--- config.mk ---
export PLATFORM = asap7
export DESIGN_NAME = lut_breadboard
export DESIGN_NICKNAME = d
export VERILOG_FILES = /design/src/rtl/lut_breadboard_pkg.sv /design/src/rtl/lut_cell.sv /design/src/rtl/lut_breadboard.sv
export SDC_FILE = /design/constraint.sdc
export NUM_CORES = 1
export LEC_CHECK = 0
export BUFFER_PORTS_ARGS = -buffer_cell BUFx2_ASAP7_75t_R
export CORE_MARGIN = 3
export CORE_UTILIZATION = 45
export CORNER = BC
export DETAILED_ROUTE_END_ITERATION = 8
export PLACE_DENSITY = 0.61
export SETUP_SLACK_MARGIN = 40.0
export SYNTH_ARGS = -nofsm -noshare
export SYNTH_HDL_FRONTEND = slang
export SYNTH_SLANG_ARGS = --single-unit
--- constraint.sdc ---
# times in ps, capacitances in fF
create_clock -name clk -period 300 [get_ports clk]
set_input_delay 15 -clock clk [delete_from_list [all_inputs] [get_ports clk]]
set_output_delay 15 -clock clk [all_outputs]
set_load 2 [all_outputs]
--- src/rtl/lut_breadboard_pkg.sv ---
// Shared types and sizing helpers for the LUT breadboard.
package lut_breadboard_pkg;

  // Sweep controller states.
  typedef enum logic [1:0] {
    IDLE = 2'd0,
    RUN  = 2'd1,
    DONE = 2'd2
  } state_t;

  // Default geometry: 4-input functions, 10 of them.
  localparam int DEF_NUM_IN  = 4;
  localparam int DEF_NUM_OUT = 10;

  // Bits in one truth table: one bit per input combination.
  function automatic int table_width(input int num_in);
    return 1 << num_in;
  endfunction

  // Width of the table-select field; never narrower than one bit.
  function automatic int sel_width(input int num_out);
    return (num_out > 1) ? $clog2(num_out) : 1;
  endfunction

endpackage

--- src/rtl/lut_cell.sv ---
// One programmable logic function: a truth-table register with a registered
// evaluation read and a combinational read for the sweep stream.
module lut_cell
  import lut_breadboard_pkg::*;
#(
  parameter  int NUM_IN = DEF_NUM_IN,
  localparam int TBL_W  = table_width(NUM_IN)
) (
  input  logic              clk,
  input  logic              rst_n,
  input  logic              wr_en,
  input  logic [TBL_W-1:0]  wr_table,
  input  logic [NUM_IN-1:0] eval_in,
  input  logic [NUM_IN-1:0] sweep_index,
  output logic              eval_bit,
  output logic              sweep_bit
);

  // Bit i holds the function value for input combination i (first input = MSB).
  logic [TBL_W-1:0] table_q;

  // Truth-table storage, loaded whole on a write strobe.
  // NOTE: the table is a plain register rather than a RAM, so clearing it on
  // reset is legal and required; a memory macro could not be reset this way.
  always_ff @(posedge clk) begin
    if (!rst_n) begin
      table_q <= '0;
    end else if (wr_en) begin
      // NOTE: non-blocking assignment keeps every flop sampling pre-edge
      // values, so a write and a read in the same cycle never race.
      table_q <= wr_table;
    end
  end

  // Direct evaluation: one cycle of latency from eval_in to eval_bit.
  always_ff @(posedge clk) begin
    if (!rst_n) begin
      eval_bit <= 1'b0;
    end else begin
      eval_bit <= table_q[eval_in];
    end
  end

  // Sweep read is combinational; the controller owns its timing.
  assign sweep_bit = table_q[sweep_index];

endmodule

--- src/rtl/lut_breadboard.sv ---
// Bank of programmable truth tables with a direct-evaluation port and a
// handshaked sweep engine that streams every input combination in order.
module lut_breadboard
  import lut_breadboard_pkg::*;
#(
  parameter  int NUM_IN  = DEF_NUM_IN,
  parameter  int NUM_OUT = DEF_NUM_OUT,
  localparam int TBL_W   = table_width(NUM_IN),
  localparam int SEL_W   = sel_width(NUM_OUT)
) (
  input  logic               clk,
  input  logic               rst_n,
  // Truth-table write port
  input  logic               cfg_valid,
  output logic               cfg_ready,
  input  logic [SEL_W-1:0]   cfg_sel,
  input  logic [TBL_W-1:0]   cfg_table,
  // Direct evaluation
  input  logic [NUM_IN-1:0]  eval_in,
  output logic [NUM_OUT-1:0] eval_out,
  // Sweep control
  input  logic               sweep_start,
  output logic               busy,
  // Sweep result stream
  output logic               out_valid,
  input  logic               out_ready,
  output logic [NUM_IN-1:0]  out_index,
  output logic [NUM_OUT-1:0] out_result,
  output logic               sweep_done
);

  // Last input combination of a sweep; a handshake here ends the sweep.
  localparam logic [NUM_IN-1:0] IDX_LAST = '1;

  state_t             state;
  state_t             next_state;
  logic [NUM_IN-1:0]  index;
  logic [NUM_IN-1:0]  next_index;
  logic               cfg_fire;
  logic [NUM_OUT-1:0] sweep_bits;

  // Writes are taken only while idle; out-of-range selects match no cell
  // and are therefore accepted and dropped.
  assign cfg_fire = cfg_valid && cfg_ready;

  // One cell per output function.
  for (genvar k = 0; k < NUM_OUT; k++) begin : g_cell
    lut_cell #(
      .NUM_IN (NUM_IN)
    ) u_cell (
      .clk         (clk),
      .rst_n       (rst_n),
      .wr_en       (cfg_fire && (int'(cfg_sel) == k)),
      .wr_table    (cfg_table),
      .eval_in     (eval_in),
      .sweep_index (index),
      .eval_bit    (eval_out[k]),
      .sweep_bit   (sweep_bits[k])
    );
  end

  // Controller state and sweep index; reset aborts any sweep in flight.
  always_ff @(posedge clk) begin
    if (!rst_n) begin
      state <= IDLE;
      index <= '0;
    end else begin
      state <= next_state;
      index <= next_index;
    end
  end

  // Next-state logic and control outputs for the sweep controller.
  always_comb begin
    // NOTE: every output gets a default before the case so no path leaves a
    // signal unassigned, which would otherwise infer a latch.
    next_state = state;
    next_index = index;
    cfg_ready  = 1'b0;
    out_valid  = 1'b0;
    busy       = 1'b0;
    sweep_done = 1'b0;

    unique case (state)
      IDLE: begin
        cfg_ready = 1'b1;
        if (sweep_start) begin
          next_state = RUN;
          next_index = '0;
        end
      end

      RUN: begin
        out_valid = 1'b1;
        busy      = 1'b1;
        if (out_ready) begin
          if (index == IDX_LAST) begin
            // Stop on the last beat; the index is not wrapped.
            next_state = DONE;
          end else begin
            next_index = index + 1'b1;
          end
        end
      end

      DONE: begin
        busy       = 1'b1;
        sweep_done = 1'b1;
        next_state = IDLE;
      end

      default: begin
        next_state = IDLE;
      end
    endcase
  end

  // Stream payload is driven only during a beat and is otherwise zero. Tables
  // cannot change in RUN (writes need IDLE), and the index only moves on a
  // handshake, so a stalled beat holds steady by construction.
  assign out_index  = out_valid ? index : '0;
  assign out_result = out_valid ? sweep_bits : '0;

endmodule
# Word level (Yosys, flattened, before mapping)

Cells that the tools add are included.

Register bits after elaboration: 176
Latch bits: 0
Bits in writable memories: 0
Bits in read-only memories: 0
Bits of input ports: 29
Output and inout port bits: 28
Word-level logic and storage cells: 112
Memories: 0

Add/subtract/negate cells: 1
$mul: 0
Divide/modulo/power cells: 0
$lt $le $gt $ge: 2
Equal/unequal tests: 16
Shift-type cells: 0
Muxes and demuxes: 54
Bitwise gates (word level): 0
Reduce and logical (&&, ||, !) cells: 17

Operator list:

| operator                                                              | number |
|---|---|
| 1-bit binary-select mux with 4-bit select                             | 20 |
| 4-bit equality test, second input constant                            | 7 |
| 1-bit 2-to-1 mux                                                      | 24 |
| 4-bit 2-to-1 mux                                                      | 4 |
| 1-bit logical AND                                                     | 11 |
| 4-bit by 5-bit < comparator with 1-bit output, second input constant  | 2 |
| 10-bit 2-to-1 mux                                                     | 1 |
| 4-bit by 3-bit equality test with 1-bit output, second input constant | 2 |
| 2-bit inequality test, second input constant                          | 4 |
| 4-bit one-hot mux with 2 select lines                                 | 1 |
| 2-bit 2-to-1 mux                                                      | 3 |
| 4-bit by 1-bit adder with 4-bit output, second input constant         | 1 |
| 4-bit by 2-bit equality test with 1-bit output, second input constant | 1 |
| 4-bit logical NOT                                                     | 1 |
| 2-bit one-hot mux with 2 select lines                                 | 1 |
| 4-bit AND reduction                                                   | 1 |
| 3-bit AND reduction                                                   | 1 |
| 2-bit by 1-bit equality test with 1-bit output, second input constant | 1 |
| 2-bit equality test, second input constant                            | 1 |
| 2-bit logical NOT                                                     | 1 |
| 2-bit nonzero test                                                    | 1 |
| 2-bit OR reduction                                                    | 1 |

# Longest topological paths before layout

Depth in word-level cells: 4
Depth in mapped cells: 7
Gate-level depth less buffers: 6

# Cells and area by module

Synthesis repeated with hierarchy kept, for this count alone.

Cells, all modules: 1267
Area total of the unflattened synthesis: 153.148 um2

By module, submodules not included:

| module         | times used | cells an instance | area each (um2) | seq. area each (um2) |
|---|---|---|---|---|
| lut_cell       | 10         | 119               | 14.478          | 4.957 |
| lut_breadboard | 1          | 77                | 8.369           | 1.750 |

# Worst setup path before layout

No wires, ideal clock.

Path type: reg-to-reg
Start: register state[0]
End: register g_cell[0].u_cell.table_q[4]
Setup time: 15.2 ps
Arrival: 173.3 ps
Required time: 284.8 ps
Setup slack: 111.5 ps
Cell stages (with the launch flop): 7
Path buffers: 1
Clock period less this slack: 188.5 ps
Cells stage by stage: DFFHQNx1 NAND3x1 OR3x1 OR3x2 BUFx4f NAND2x1 OA211x2

Longest elaborated chain between the ends: 4

Ends and longest elaborated chain:

| what                   | line                 | source |
|---|---|---|
| from (decl)            | lut_breadboard.sv:35 | `state_t state;` |
| from (signal assigned) | lut_breadboard.sv:68 | `state <= next_state;` |
| 2-bit logical NOT      | lut_breadboard.sv:84 | `unique case (state)` |
| 1-bit 2-to-1 mux       | lut_breadboard.sv:84 |  |
| 1-bit logical AND      | lut_breadboard.sv:44 | `assign cfg_fire = cfg_valid && cfg_ready;` |
| 1-bit logical AND      | lut_breadboard.sv:53 | `.wr_en (cfg_fire && (int'(cfg_sel) == k)),` |
| to (signal assigned)   | lut_cell.sv:31       | `table_q <= wr_table;` |
| to (decl)              | lut_cell.sv:20       | `logic [TBL_W-1:0] table_q;` |

No other way between the ends.
A chain may end at the register's enable or synchronous reset.

# Worst setup path after layout

Start: register index[0]
End: output port out_result[3]

Longest elaborated chain between the ends: 3

Ends and longest elaborated chain:

| what                                      | line                  | source |
|---|---|---|
| from (decl)                               | lut_breadboard.sv:37  | `logic [NUM_IN-1:0] index;` |
| from (signal assigned)                    | lut_breadboard.sv:69  | `index <= next_index;` |
| 1-bit binary-select mux with 4-bit select | lut_cell.sv:45        | `assign sweep_bit = table_q[sweep_index];` |
| 1-bit 2-to-1 mux (implied by the code)    | lut_cell.sv:45        |  |
| 10-bit 2-to-1 mux                         | lut_breadboard.sv:122 | `assign out_result = out_valid ? sweep_bits : '0;` |
| to (decl)                                 | lut_breadboard.sv:28  | `output logic [NUM_OUT-1:0] out_result,` |

No other way between the ends. The select of a mux whose other input is x is not followed.

==> impl_results.md <==
- Worst setup EP type: output pin
- Pleak: between 100 and 150 nW
- DR WL M3: approximately 2000 um
- FMAX: roughly 3600 MHz
- Max Cap Viol: 0
- Seq/Total Area, Yosys: a little over a third
- Setup violations, final: 0
- I/O pin cnt: 57
- Yosys cell types: 31
- P per Cell Area: roughly 14,000 nW/um^2
- Cts bufs inserted: 17
- Global-route wire length before repair: between 5000 and 6000 um
- Period utilisation layout: 92.4%
- GRT Util Overall: 8.54%
- Simple-gate share of the synthesized area: approximately 23%
- CP Data Required Time: 285 ps
- CTS max path bufs: 2
- Worst Setup Path Type: register to output pin
- Synth Warn #: 1
- Seq pwr share: 42.3%
- Routed WL per cell: 3.15 um
- Final ANT Viol Nets: 0
- Placeable core area: 313 um^2
- Routed vias/inst: 8.54
- Clock skew: 4.16 ps
- Largest net degree at the start of global routing: a little over 80
- HP Class: input pin to register
- Xor-xnor portion of the synthesized cell area: 0%
- Sw Share: 26.2%
- Compound-Gate Fraction of Synth Area: 33.2%
- Post-Syn Nets: 1,176
- Adder-cell share of the synthesized area: 0%
- Final net count: 1,200
- Crit Path Max Fanout: 21
- Critical path launch point type: register
- Die area: 570 um^2
- Final WL: 4130 um
- Gate Count Post-Synth: 1,147
- Peak supply drop: 0.00431 V
- Final Util: 50.1%
- Initial Util: 46.0%
- Crit path DAT: 262 ps
- CTS tree: done
- DRC viols: 0
- Dpl ws: 53.8 ps
- RSZ-0062 raised after global routing: yes
- Max transition margin: 46.7%
- Flops & latches, synth: 176
- Largest family of logic cells by synthesized area: compound AO/OA/AOI/OAI gates
- Mapped Area: 144 um^2
- # H-tree levels: 4
- Clock slew at reported path FFs: 15 ps
- Vias in the first global route: 9,630
- Number of clock sinks: 176
- Pins Over Slew Limit: 0
- Share of cells above drive strength 1: a little under half
- Worst setup margin: 22.7 ps
- Mapped Avg Cell Area: 0.125 um^2
- GPL Wtd Cong: around 0.56
- # rows: 65
- Final min period: 277 ps
- Post-DP HPWL: 2290 um
- Gate power share: 16.1%
- Port Buffers: 56
- Worst-Margin Slew: 171 ps
- Clock latency at the later pin of the worst-skew pair: around 65 ps
- Gr ovfl total: 0
- Total net switching power: 577 uW
- Power Internal: 1.63 mW
- Fin Setup TNS: 0 ps
- First-pass DRT Iterations: 4
- Die Y: 23.9 um
- Root Driver: BUFx4
- Area Overhead vs Synth: 9.02%
- Antenna cells: 0
- Clk pwr share: 41.6%
- M4 wire len: ~470 um
- DRT iter0 DRCs: 250
- Fin. Hold Viols: 0
- M2 WL: 1580 um
- Die width: 23.9 um
- Status: finished clean
- Vias: 11,221
-- flip-flops by register name, indices dropped and copies added (netlist names) --
| name | count |
|---|---|
| g_cell.u_cell.eval_bit | 10 |
| state | 2 |
| g_cell.u_cell.table_q | 160 |
| index | 4 |
-- logic make-up after synthesis --
kind of cell | after synthesis
AO/OA/AOI/OAI | 430
buffers and inverters | 168
flip-flops | 176
AND/OR/NAND/NOR | 373
-- through the flow --
stage | std cells | hold slack [ps] | cell area [um^2] | total power, mW
6_report | 1314 | 2.52 | 157 | 2.20
3_3_place_gp | 1222 | 28.8 | 144 | 1.28
2_1_floorplan | 1147 | 16.0 | 144 | 1.24
5_1_grt | 1314 | 0.000368 | 157 | 2.24
4_1_cts | 1313 | 0.258 | 157 | 2.20
3_5_place_dp | 1222 | 28.9 | 144 | 1.28
-- per-layer routing --
| metal | track usage, % | up-vias | part of all wire, % |
|---|---|---|---|
| M7 | 0 | - | 0 |
| M4 | 3.08 | 73 | 11 |
| M1 | - | 4106 | - |
| M5 | 1.49 | 2 | 1.8 |
| M2 | 19.5 | 6347 | 38 |
| M3 | 17.2 | 693 | 49 |
| M6 | 0 | 0 | 0 |
-- final timing paths --
path / startpoint / end / slack (ps) / depth (start not counted)
setup / recovery: index[0] / out_result[3] / 23 / 8
hold / removal: cfg_table[15] / g_cell[9].u_cell.table_q[15] / 3 / 4
hold reg to reg: g_cell[1].u_cell.table_q[1] / g_cell[1].u_cell.table_q[1] / 55 / 2
setup reg to reg: state[1] / g_cell[1].u_cell.table_q[5] / 61 / 6
-- placed cells by master (no fill, tap or decap), types with 2 or more instances in the layout --
| cell type | instances |
|---|---|
| DFFHQNx1 | 172 |
| AOI22x1 | 12 |
| AND3x1 | 7 |
| NAND2x1 | 172 |
| INVx5 | 2 |
| BUFx10 | 16 |
| AO222x2 | 12 |
| AND2x2 | 148 |
| AO221x1 | 16 |
| AO33x2 | 6 |
| INVx6 | 4 |
| OR3x2 | 8 |
| CKINVDCx5p33 | 2 |
| OA21x2 | 9 |
| INVx3 | 2 |
| OR5x1 | 3 |
| OR3x1 | 10 |
| BUFx8 | 2 |
| OA211x2 | 175 |
| OAI22x1 | 14 |
| NOR2x1 | 6 |
| BUFx3 | 15 |
| INVx2 | 4 |
| BUFx12f | 4 |
| INVx1 | 34 |
| AND2x4 | 8 |
| AO21x1 | 163 |
| OAI21x1 | 6 |
| BUFx2 | 102 |
| DFFHQNx2 | 4 |
| OR2x2 | 7 |
| BUFx4f | 5 |
| BUFx24 | 4 |
| BUFx6f | 7 |
| AO22x1 | 14 |
-- critical path: stages (launching register included) --
cell and delay [ps]:
DFFHQNx2 42, BUFx6f 21, INVx6 15, BUFx12f 17, AO21x1 18, OA21x2 17, OAI21x1 7, AO33x2 30
BUFx2 17
-- power by group through the flow --
stage | Clock [mW] | Combinational, mW | Sequential [mW]
after detailed placement | 0 | 0.319 | 0.963
after CTS | 0.920 | 0.350 | 0.933
after global placement | 0 | 0.319 | 0.963
final | 0.917 | 0.354 | 0.933
after global routing | 0.943 | 0.366 | 0.933
after floorplan | 0 | 0.277 | 0.960
-- repair_timing --
item | CTS | global route
gates resized for setup | 42 | 1
setup buffers | 6 | 0
hold endpoints to repair | 171 | 1
setup endpoints to repair | 11 | 10
hold buffers | 48 | 1
pin swaps | 3 | 1
cloned | 5 | 0
-- Yosys cell counts, drive strengths merged --
cell type	n	area share (%)
NAND3	1	0.11
AO221	16	1.6
OR5	3	0.24
AOI22	12	1.2
OR2	7	0.43
AO33	6	0.61
AO31	1	0.16
AO222	12	1.5
DFFHQN	176	36
AO32	1	0.081
OR4	1	0.071
AO21	163	9.9
OAI21	6	0.49
OA21	9	0.64
NOR2	6	0.37
OR3	18	1.2
INV	38	1.2
OA211	175	14
AO22	14	1.3
OAI22	14	1.4
AND4	1	0.071
NAND2	172	10
BUF	130	7.0
AND2	157	9.6
AND3	7	0.43
AOI211	1	0.12
-- cell type report --
class / count / area (um^2)
Timing Repair inverter: 1 / 0.0583
Fill cell: 1608 / 156
Sequential cell: 176 / 51.4
Clock inverter: 9 / 1.34
Tap cell: 130 / 3.79
Multi-Input combinational cell: 803 / 81.2
Timing Repair Buffer: 134 / 11.9
Inverter: 38 / 1.78
Clock buffer: 23 / 5.31
No activity file was read; power rests on OpenSTA's default activity.
